`config.mk`:
```
export PLATFORM = asap7
export DESIGN_NAME = mips_mem_arbiter
export DESIGN_NICKNAME = d
export VERILOG_FILES = /design/src/rtl/mips_mem_arbiter.sv
export SDC_FILE = /design/constraint.sdc
export NUM_CORES = 1
export LEC_CHECK = 0
export BUFFER_PORTS_ARGS = -buffer_cell BUFx2_ASAP7_75t_R
export CORE_MARGIN = 1
export CORE_UTILIZATION = 46
export CORNER = WC
export CTS_CLUSTER_DIAMETER = 10
export CTS_CLUSTER_SIZE = 28
export DETAILED_ROUTE_END_ITERATION = 16
export MAX_ROUTING_LAYER = M5
export PLACE_DENSITY_LB_ADDON = 0.15
export SYNTH_ARGS = -nofsm -noshare
export SYNTH_HDL_FRONTEND = slang
export SYNTH_SLANG_ARGS = --single-unit
```
`constraint.sdc`:
```
# times in ps, capacitances in fF
create_clock -name clk -period 720 [get_ports clk]
set_input_delay 108 -clock clk [delete_from_list [all_inputs] [get_ports clk]]
set_output_delay 108 -clock clk [all_outputs]
set_load 2 [all_outputs]
```
`src/rtl/mips_mem_arbiter.sv`:
```
// Two-requester arbiter for the multicycle MIPS unified memory: core vs. loader,
// one access in flight, round-robin on contention, watchdog-terminated hung accesses.
module mips_mem_arbiter #(
    parameter int ADDR_W  = 32,
    parameter int DATA_W  = 32,
    parameter int TIMEOUT = 64
) (
    input  logic              clk,
    input  logic              rst,
    input  logic              core_req,
    input  logic              core_we,
    input  logic [ADDR_W-1:0] core_addr,
    input  logic [DATA_W-1:0] core_wdata,
    output logic              core_done,
    input  logic              loader_req,
    input  logic              loader_we,
    input  logic [ADDR_W-1:0] loader_addr,
    input  logic [DATA_W-1:0] loader_wdata,
    output logic              loader_done,
    output logic [DATA_W-1:0] rdata,
    output logic              err,
    output logic              mem_en,
    output logic              mem_we,
    output logic [ADDR_W-1:0] mem_addr,
    output logic [DATA_W-1:0] mem_wdata,
    input  logic [DATA_W-1:0] mem_rdata,
    input  logic              mem_ready
);

    localparam int CNT_W = $clog2(TIMEOUT + 2) + 1;

    typedef enum logic [1:0] {
        IDLE = 2'd0,
        BUSY = 2'd1,
        DONE = 2'd2
    } state_t;

    state_t           state;
    logic             grant;       // 1 = loader owns the current access
    logic             last_grant;  // winner of the most recent contended arbitration
    logic [CNT_W-1:0] cnt;
    logic             pick_loader;
    logic             timeout_hit;

    // Loader wins when alone, or when both ask and the core won the last contention.
    always_comb begin
        pick_loader = loader_req && (!core_req || !last_grant);
        timeout_hit = (TIMEOUT != 0) && (cnt == CNT_W'(TIMEOUT - 1));
    end

    always_ff @(posedge clk or posedge rst) begin
        if (rst) begin
            state      <= IDLE;
            grant      <= 1'b0;
            last_grant <= 1'b1;
            cnt        <= '0;
            mem_we     <= 1'b0;
            mem_addr   <= '0;
            mem_wdata  <= '0;
            rdata      <= '0;
            err        <= 1'b0;
        end else begin
            case (state)
                IDLE: begin
                    if (core_req || loader_req) begin
                        grant     <= pick_loader;
                        mem_we    <= pick_loader ? loader_we    : core_we;
                        mem_addr  <= pick_loader ? loader_addr  : core_addr;
                        mem_wdata <= pick_loader ? loader_wdata : core_wdata;
                        cnt       <= '0;
                        state     <= BUSY;
                        // Only contended grants move the round-robin pointer.
                        if (core_req && loader_req)
                            last_grant <= pick_loader;
                    end
                end
                BUSY: begin
                    if (mem_ready) begin
                        rdata <= mem_we ? '0 : mem_rdata;
                        err   <= 1'b0;
                        state <= DONE;
                    end else if (timeout_hit) begin
                        rdata <= '0;
                        err   <= 1'b1;
                        state <= DONE;
                    end else begin
                        cnt <= cnt + 1'b1;
                    end
                end
                DONE: begin
                    state <= IDLE;
                end
                default: begin
                    state <= IDLE;
                end
            endcase
        end
    end

    // Strobes decode straight from the state register so reset kills them at once.
    always_comb begin
        mem_en      = (state == BUSY);
        core_done   = (state == DONE) && !grant;
        loader_done = (state == DONE) && grant;
    end

endmodule

```
==> flow_metrics.tcl, run 1 <==
set metrics [dict create \
    numPortBuffers 267 \
    dp_slack_ps 224.5 \
    p_leak_nw 1105 \
    die_area_sq_um 262.4 \
    netlist.area_leader.share_pct 44.96 \
    die_w_microns 16.20 \
    grt_usage_pct 13.08 \
    synth-main-ff-cell "DFFASRHQNx1" \
    firstDrtPassIters 4 \
    worst_pin_slew_ps 264.1 \
    synth_common_cells "INVx1, DFFASRHQNx1, OA211x2" \
    min_path_type "primary input to async pin" \
    yosys.area_share.simple_pct 6.178 \
    tns_ps 0 \
    power_density_mw_per_mm2 6176 \
    max-slew-margin-rel_pct 17.46 \
    ys_ff_latch 110 \
    setup_viol 0 \
    final_util_pct 59.42 \
    holdBufCountCts 0 \
    finClkSkew_ps 6.117 \
    grt_pass1_wl_microns 3409 \
    status "finished, final reports clean" \
    ys_types 29 \
    worst_ep_arrival_time_ps 448 \
    synth_area_sq_um 92.74 \
    die_h_microns 16.20 \
    dr.first_iter.drc_count 153 \
    postCtsSetupBuffers 0 \
    critical_path_required_ps 612 \
    drt-wirelength-per-cell_microns 2.098 \
    multiInputGateArea_sq_um 41.13 \
    async_flop_share_pct 100.0 \
    ios 268 \
    clk_latency_ps 96 \
    hpwl_microns 1563 \
    synth_compound_area_share_pct 38.00 \
    grt.overflow.total 0 \
    grt_max_degree 67 \
    cts_max_path_buffers 2 \
    nets 1097 \
    cts_buffers 9 \
    synth.area.top_cells "DFFASRHQNx1, AO211x2, OA211x2" \
    path_clk_slew_ps 44 \
    antenna_cells 0 \
    grt_pass1_vias 6745 \
    drc 0 \
    via_per_inst 6.793 \
    max_freq_mhz 1797 \
    ys.warnings.count 1 \
    syn-instance-count 588 \
    clockRootBuffer "BUFx4" \
    area_growth_pct 27.26 \
    hold_violations 0 \
    drv_cap 0 \
    peakVddDrop_mv 2.821 \
    fin_area_sq_um 118.0 \
    start_util_pct 46.69 \
    cts_num_sinks 110 \
    wirelength_microns 2180 \
    fin_crit_ps 556.5 \
    vias 7058 \
    finalWorstSetupSlack_ps 163.6 \
    path_max_fanout 31 \
    synth_comb_area_leader "compound AO/OA/AOI/OAI gates" \
    worst_setup_path_start_kind "register" \
    wl_m2_microns 757 \
    path_class "register to output pin" \
    gp_congestion 0.5923 \
    fin_crit_sh_pct 77.28 \
    synth_xor_area_share_pct 0.1729 \
    finalPower_w 0.0007289 \
    yosysSeqAreaShare_pct 44.96 \
    place_area_sq_um 116.3 \
    m3_length_microns 991 \
    ant_nets 0 \
    coreArea_sq_um 198.6 \
    htreeDepth 3 \
    synth_most_common_cell "INVx1" \
    wl_m4_microns 276 \
    maxSlewViolCount 0 \
    post_cts_resized 0 \
    cts_tree "built" \
    placementRows 52 \
    rsz0062_at_grt "false" \
    synth.avg_cell_area_sq_um 0.1577 \
    nFillCells 1086 \
    synth_top_cell_by_area "DFFASRHQNx1" \
    endpoint_kind "output pin" \
    synth_fa_ha_area_share_pct 0 \
    area.sequential_sq_um 41.70 \
    drive_gt1_share_pct 57.01 \
]
[flip-flops by register name (all words and copies together) (netlist names)]
signal	count
mem_addr	32
grant	1
mem_we	1
rdata	32
err	1
cnt	8
mem_wdata	32
last_grant	1
state	2
[per-stage QoR]
stage               hold slack (ps)  instances
floorplan                     83.86        697
global placement              87.82       1023
detailed placement            88.24       1023
CTS                           47.74       1039
global route                  40.73       1039
finish                        45.03       1039
[power breakdown]
part / internal [W] / switching, W
Sequential: 0.000232 / 0.0000228
Clock: 0.0000293 / 0.0000460
Combinational: 0.000191 / 0.000207
[final cells by class]
class | count | area share, %
repair buffers | 278 | 17.36
clock inverters | 4 | 0.2965
multi-input cells | 305 | 34.85
tie cells | 110 | 4.077
inverters | 116 | 4.361
well taps | 104 | 2.569
flip-flops and latches | 110 | 35.33
clock buffers | 12 | 1.161
[path summary, 6_finish.rpt]
kind	start	end	slack, ps	cells after the start
min in group clk	mem_rdata[29]	rdata[29]$_DFFE_PP0P_	50	3
setup / recovery	state[0]$_DFFE_PP0P_	mem_en	164	4
setup reg to reg	state[0]$_DFFE_PP0P_	rdata[2]$_DFFE_PP0P_	222	6
hold / removal	rst	mem_wdata[19]$_DFFE_PP0P_	45	2
hold reg to reg	err$_DFFE_PP0P_	err$_DFFE_PP0P_	87	1
max in group asynchronous	rst	mem_wdata[13]$_DFFE_PP0P_	473	3
[cell families (layout without fill, tap and decap cells)]
kind of cell / Yosys count / after routing
other: 1 / 110
AOI/OAI and AO/OA: 246 / 246
and+or+nand+nor: 58 / 58
xor gates and xnor gates: 1 / 1
buffers and inverters: 172 / 410
DFF: 110 / 110
[worst max-delay path, stage by stage, from the launching register on]
cell and delay [ps]:
DFFASRHQNx1 119, INVx1 39, NAND2x1 34, INVx2 85, BUFx2 65
[layout by cell type, fill, tap and decap left out, types with 5 or more instances in the layout]
master and count:
AO21x1 5, AND4x1 34, AND3x1 7, BUFx2 272, OA21x2 66, AO221x1 6, TIEHIx1 110, INVx1 113
BUFx4 9, AO211x2 66, AND2x2 5, OA211x2 68, DFFASRHQNx1 110, AO21x2 28, INVx4 5
[routing by layer]
metal | GRT usage, % | vias up | part of all wire [%]
M7 | - | - | 0
M6 | - | 0 | 0
M5 | 4.778 | 0 | 7.1
M4 | 5.155 | 165 | 13
M3 | 18.64 | 489 | 45
M2 | 21.26 | 3754 | 35
M1 | - | 2650 | -
No activity file was read; power rests on OpenSTA's default activity.
==> inputs of run 2 (changes only) <==
==> constraint.sdc (replaced) <==
# times in ps, capacitances in fF
create_clock -name clk -period 490 [get_ports clk]
set_input_delay 73.5 -clock clk [delete_from_list [all_inputs] [get_ports clk]]
set_output_delay 73.5 -clock clk [all_outputs]
set_load 2 [all_outputs]
==> run 2 against run 1 <==
Non-clock buffer count is 11 higher. Critical path type unchanged. Flip-flop and latch count stayed put. Register-to-register slack got worse by 160 ps. Clock power is 50% higher. Core utilization rose by 0.63 points.
==> flow_metrics.tcl, run 2 (synthesis gave the netlist of run 1 again) <==
set metrics [dict create \
    gp_congestion 0.5968 \
    r2r-start "state[1]$_DFFE_PP0P_" \
    placementRows 52 \
    ff2ff_path_depth 6 \
    grt_usage_pct 13.06 \
    timing.reg2reg.setup_slack_ps 57 \
    max_freq_mhz 2168 \
    worst_pin_slew_ps 228.4 \
    vias 7032 \
    path_clk_slew_ps 47 \
    min_path_type "primary input to async pin" \
    start_util_pct 46.69 \
    worst_setup_path_start_kind "register" \
    numPortBuffers 267 \
    wirelength_microns 2201 \
    maxSlewViolCount 0 \
    max-slew-margin-rel_pct 28.63 \
    via_per_inst 6.697 \
    top_regs "mem_addr: 32 flops, mem_wdata: 32 flops, rdata: 32 flops" \
    worst_ep_arrival_time_ps 388 \
    rsz0062_at_grt "false" \
    clk_latency_ps 97 \
    path_max_fanout 29 \
    dr.first_iter.drc_count 199 \
    grt_pass1_vias 6769 \
    drive_gt1_share_pct 57.51 \
    highest-signal-layer "M5" \
    p_leak_nw 1128 \
    endpoint_kind "output pin" \
    tns_ps 0 \
    nFillCells 1117 \
    area_growth_pct 28.61 \
    finalWorstSetupSlack_ps 28.84 \
    finClkSkew_ps 6.845 \
    die_area_sq_um 262.4 \
    clockRootBuffer "BUFx4" \
    path_class "register to output pin" \
    cts_tree "built" \
    power_density_mw_per_mm2 9069 \
    die_h_microns 16.20 \
    antenna_cells 0 \
    ios 268 \
    htreeDepth 3 \
    peakVddDrop_mv 2.596 \
    cts_num_sinks 110 \
    holdWs_ps 3.611 \
    hold_violations 0 \
    firstDrtPassIters 4 \
    ant_nets 0 \
    coreArea_sq_um 198.6 \
    place_area_sq_um 117.3 \
    m3_length_microns 1000 \
    dp_slack_ps 65.34 \
    grt.overflow.total 0 \
    nets 1108 \
    wl_m4_microns 274 \
    status "finished, final reports clean" \
    fin_area_sq_um 119.3 \
    die_w_microns 16.20 \
    fin_crit_sh_pct 94.11 \
    drc 0 \
    grt_pass1_wl_microns 3393 \
    mostFrequentLayoutCells "BUFx2, INVx1, DFFASRHQNx1, TIEHIx1, OA211x2" \
    fin_crit_ps 461.2 \
    grt_max_degree 69 \
    holdBufCountCts 0 \
    drt-wirelength-per-cell_microns 2.096 \
    final_common_cell "BUFx2" \
    cts_max_path_buffers 2 \
    r2r-end "mem_wdata[7]$_DFFE_PP0P_" \
    drv_cap 0 \
    cts_buffers 9 \
    wl_m2_microns 762 \
    setup_viol 0 \
    hpwl_microns 1595 \
    critical_path_required_ps 417 \
]
run 2: area by class of cell:
type	count	area, sq um	area share (%)
multi-input combinational	305	41.13	34.48
clock inverter	5	0.5103	0.4278
timing repair buffer	289	21.68	18.18
inverter	116	5.147	4.315
clock buffer	11	1.268	1.063
sequential	110	41.70	34.96
tie	110	4.811	4.034
tap	104	3.033	2.542
run 2: per-stage QoR:
step	total power [W]	util, %	std cells
CTS	0.001089	60.03	1050
finish	0.001082	60.05	1050
global route	0.001126	60.05	1050
floorplan	0.0008258	-	697
detailed placement	0.0009766	59.05	1032
global placement	0.0009728	59.05	1032
run 2: repair_timing:
action	CTS	global route
gates resized for setup	1	3
setup endpoints to repair	1	1
gates cloned	0	0
setup buffers	2	0
run 2: worst max-delay path, cell delays in order, from the launching register on:
cell         delay (ps)
DFFASRHQNx1         102
INVx1                32
NAND2x1              35
INVx2                21
BUFx6f               45
BUFx2                46
run 2: how the worst max path moves through the flow:
stage / startpoint / to / depth (start not counted)
6_report: state[0]$_DFFE_PP0P_ / mem_en / 5
5_1_grt: state[0]$_DFFE_PP0P_ / mem_en / 5
4_1_cts: state[0]$_DFFE_PP0P_ / mem_en / 5
3_5_place_dp: loader_req / mem_addr[6]$_DFFE_PP0P_ / 5
3_3_place_gp: loader_req / mem_addr[30]$_DFFE_PP0P_ / 5
2_1_floorplan: rst / last_grant$_DFFE_PP1P_ / 1
run 2: per-layer routing:
layer | up-vias | GRT usage, %
M1 | 2672 | -
M2 | 3731 | 20.64
M3 | 468 | 18.89
M4 | 161 | 5.214
M5 | 0 | 4.964
M6 | 0 | -
M7 | - | -
run 2: where the power goes:
part / leakage (nW) / internal, W / switching (W)
combinational: 834 / 0.000286 / 0.000308
sequential: 263 / 0.000341 / 0.0000315
clock: 30.3 / 0.0000422 / 0.0000711
==> inputs of run 3 (changes only) <==
--- a/config.mk
+++ b/config.mk
@@ -5,6 +5,7 @@
 export SDC_FILE = /design/constraint.sdc
 export NUM_CORES = 1
 export LEC_CHECK = 0
+export ABC_AREA = 1
 export BUFFER_PORTS_ARGS = -buffer_cell BUFx2_ASAP7_75t_R
 export CORE_MARGIN = 1
 export CORE_UTILIZATION = 46
@@ -13,7 +14,7 @@
 export CTS_CLUSTER_SIZE = 28
 export DETAILED_ROUTE_END_ITERATION = 16
 export MAX_ROUTING_LAYER = M5
-export PLACE_DENSITY_LB_ADDON = 0.15
+export PLACE_DENSITY = 0.79
 export SYNTH_ARGS = -nofsm -noshare
 export SYNTH_HDL_FRONTEND = slang
 export SYNTH_SLANG_ARGS = --single-unit
==> run 3 against run 2 <==
Critical path type unchanged. Hold slack worse by 2.0 ps. Total power increased by 5.3%. Cell count grew 14%. Global-route usage is 1.4 points higher. Core utilization rose by 7.4 points. First-iteration DRC count fell by 16%. Critical path depth shrank 2.
==> flow_metrics.tcl, run 3 <==
set metrics [dict create \
    max_freq_mhz 2155 \
    synth_common_cells "INVx1, DFFASRHQNx1, OAI21x1" \
    p_int_w 0.0006601 \
    cts_buffers 9 \
    die_area_sq_um 247.5 \
    cts_max_path_buffers 2 \
    grt_usage_pct 14.43 \
    grt_use_m4_pct 2.427 \
    seqPwrFrac_pct 34.7 \
    sw_frac_of_total_pct 41.95 \
    fin_crit_sh_pct 94.71 \
    via_per_inst 6.258 \
    ys_types 27 \
    grt_util_m2_pct 23.80 \
    multiInputGateArea_sq_um 36.16 \
    drive_gt1_share_pct 44.07 \
    synth-main-ff-cell "DFFASRHQNx1" \
    cts_num_sinks 110 \
    start_util_pct 47.04 \
    area.sequential_sq_um 41.70 \
    drc 0 \
    wl_m4_microns 202 \
    grt.overflow.total 0 \
    grt_max_degree 45 \
    top_regs "mem_addr: 32 flops, mem_wdata: 32 flops, rdata: 32 flops" \
    fin_crit_ps 464.1 \
    grt-busiest-layer "M2" \
    synth_most_common_cell "INVx1" \
    nFillCells 959 \
    wirelength_microns 2245 \
    grt_pass1_wl_microns 3551 \
    grt_use_m3_pct 22.05 \
    syn-instance-count 595 \
    synth.avg_cell_area_sq_um 0.1458 \
    path_max_fanout 38 \
    synth.area.top_cells "DFFASRHQNx1, OAI22x1, OAI21x1" \
    wl_m2_microns 751 \
    coreArea_sq_um 184.4 \
    yosysSeqAreaShare_pct 48.06 \
    max-slew-margin-rel_pct 37.58 \
    ant_nets 0 \
    ys_ff_latch 110 \
    drt-wirelength-per-cell_microns 1.877 \
    synth_area_sq_um 86.77 \
    tns_ps 0 \
    worst_ep_arrival_time_ps 391 \
    grt_pass1_vias 7257 \
    synth_top_cell_by_area "DFFASRHQNx1" \
    antenna_cells 0 \
    peakVddDrop_mv 2.821 \
    status "finished, final reports clean" \
    combPwrFrac_pct 55.8 \
    nets 1258 \
    clockRootBuffer "BUFx4" \
    ff2ff_path_depth 7 \
    placementRows 50 \
    ios 268 \
    numPortBuffers 267 \
    worst_pin_slew_ps 199.7 \
    area_growth_pct 43.29 \
    path_clk_slew_ps 52 \
    rsz0062_at_grt "false" \
    finalPower_w 0.001139 \
    setup_viol 0 \
    mostFrequentLayoutCells "BUFx2, DFFASRHQNx1, TIEHIx1" \
    power_density_mw_per_mm2 9162 \
    firstDrtPassIters 4 \
    final_common_cell "BUFx2" \
    netlist.area_leader.share_pct 48.06 \
    p_leak_nw 1183 \
    path_class "register to output pin" \
    gp_congestion 0.5911 \
    vias 7485 \
    p_clk_share_pct 9.6 \
    postCtsSetupBuffers 0 \
    worst_setup_path_start_kind "register" \
    m3_length_microns 1078 \
    final_util_pct 67.41 \
    htreeDepth 3 \
    hpwl_microns 1632 \
    async_flop_share_pct 100.0 \
    die_h_microns 15.73 \
    clk_latency_ps 99 \
    ys.warnings.count 1 \
    maxSlewViolCount 0 \
    hold_violations 0 \
    finClkSkew_ps 8.678 \
    drv_cap 0 \
    endpoint_kind "output pin" \
    die_w_microns 15.73 \
    min_path_type "primary input to async pin" \
    critical_path_required_ps 417 \
    switchingPower_w 0.0004778 \
    dr.first_iter.drc_count 167 \
    cts_tree "built" \
]
run 3: repair_timing:
item	in CTS	in global routing
setup endpoints to repair	1	1
gates resized for setup	2	2
hold buffers	127	3
hold endpoints to repair	64	2
run 3: layout make-up:
type | count | share of cell area [%]
flip-flops and latches | 110 | 33.54
inverters | 116 | 4.281
repair buffers | 420 | 25.40
well taps | 100 | 2.345
multi-input cells | 324 | 29.08
clock buffers | 9 | 0.7388
clock inverters | 7 | 0.7388
tie cells | 110 | 3.870
run 3: path summary, 6_finish.rpt:
check / from / endpoint / slack (ps)
worst max-delay path: state[0]$_DFFE_PP0P_ / mem_en / 26
worst min-delay path: rst / rdata[30]$_DFFE_PP0P_ / 2
worst max register to register: state[0]$_DFFE_PP0P_ / mem_addr[8]$_DFFE_PP0P_ / 28
worst min register to register: mem_wdata[6]$_DFFE_PP0P_ / mem_wdata[6]$_DFFE_PP0P_ / 83
max in group asynchronous: rst / mem_wdata[6]$_DFFE_PP0P_ / 341
min in group clk: mem_rdata[29] / rdata[29]$_DFFE_PP0P_ / 14
run 3: logic make-up after synthesis:
family | count (synthesis) | share of synthesized area, %
buf+inv | 160 | 10.22
other cells | 1 | 0.05041
compound gates | 186 | 26.38
flops | 110 | 48.06
xor+xnor | 1 | 0.1848
simple gates | 137 | 15.11
run 3: stage by stage:
| step | hold slack, ps | setup WS (ps) | instance area, sq um | cells |
|---|---|---|---|---|
| after floorplan | 79.64 | 80.49 | 91.55 | 704 |
| after global placement | 81.59 | 74.15 | 113.0 | 1050 |
| after detailed placement | 82.22 | 64.78 | 113.0 | 1050 |
| after CTS | 1.188 | 0.9150 | 124.1 | 1193 |
| after global routing | 1.733 | 4.806 | 124.3 | 1196 |
| final | 1.584 | 25.93 | 124.3 | 1196 |
run 3: power groups by stage:
stage,clock network [W],registers (W),logic (W)
after global routing,0.000116,0.000400,0.000667
after detailed placement,0,0.000400,0.000550
after CTS,0.000110,0.000394,0.000630
after floorplan,0,0.000392,0.000397
after global placement,0,0.000399,0.000545
final,0.000109,0.000395,0.000635
run 3: per-layer routing:
metal / up-vias / part of all wire, %
M2: 3940 / 33
M6: 0 / 0
M1: 2834 / -
M4: 188 / 9.0
M5: 0 / 9.5
M3: 523 / 48
M7: - / 0
run 3: critical path, cell delays in order (launching register included):
cell and delay, ps:
DFFASRHQNx1 125, NOR2x1 49, BUFx6f 62, BUFx2 50
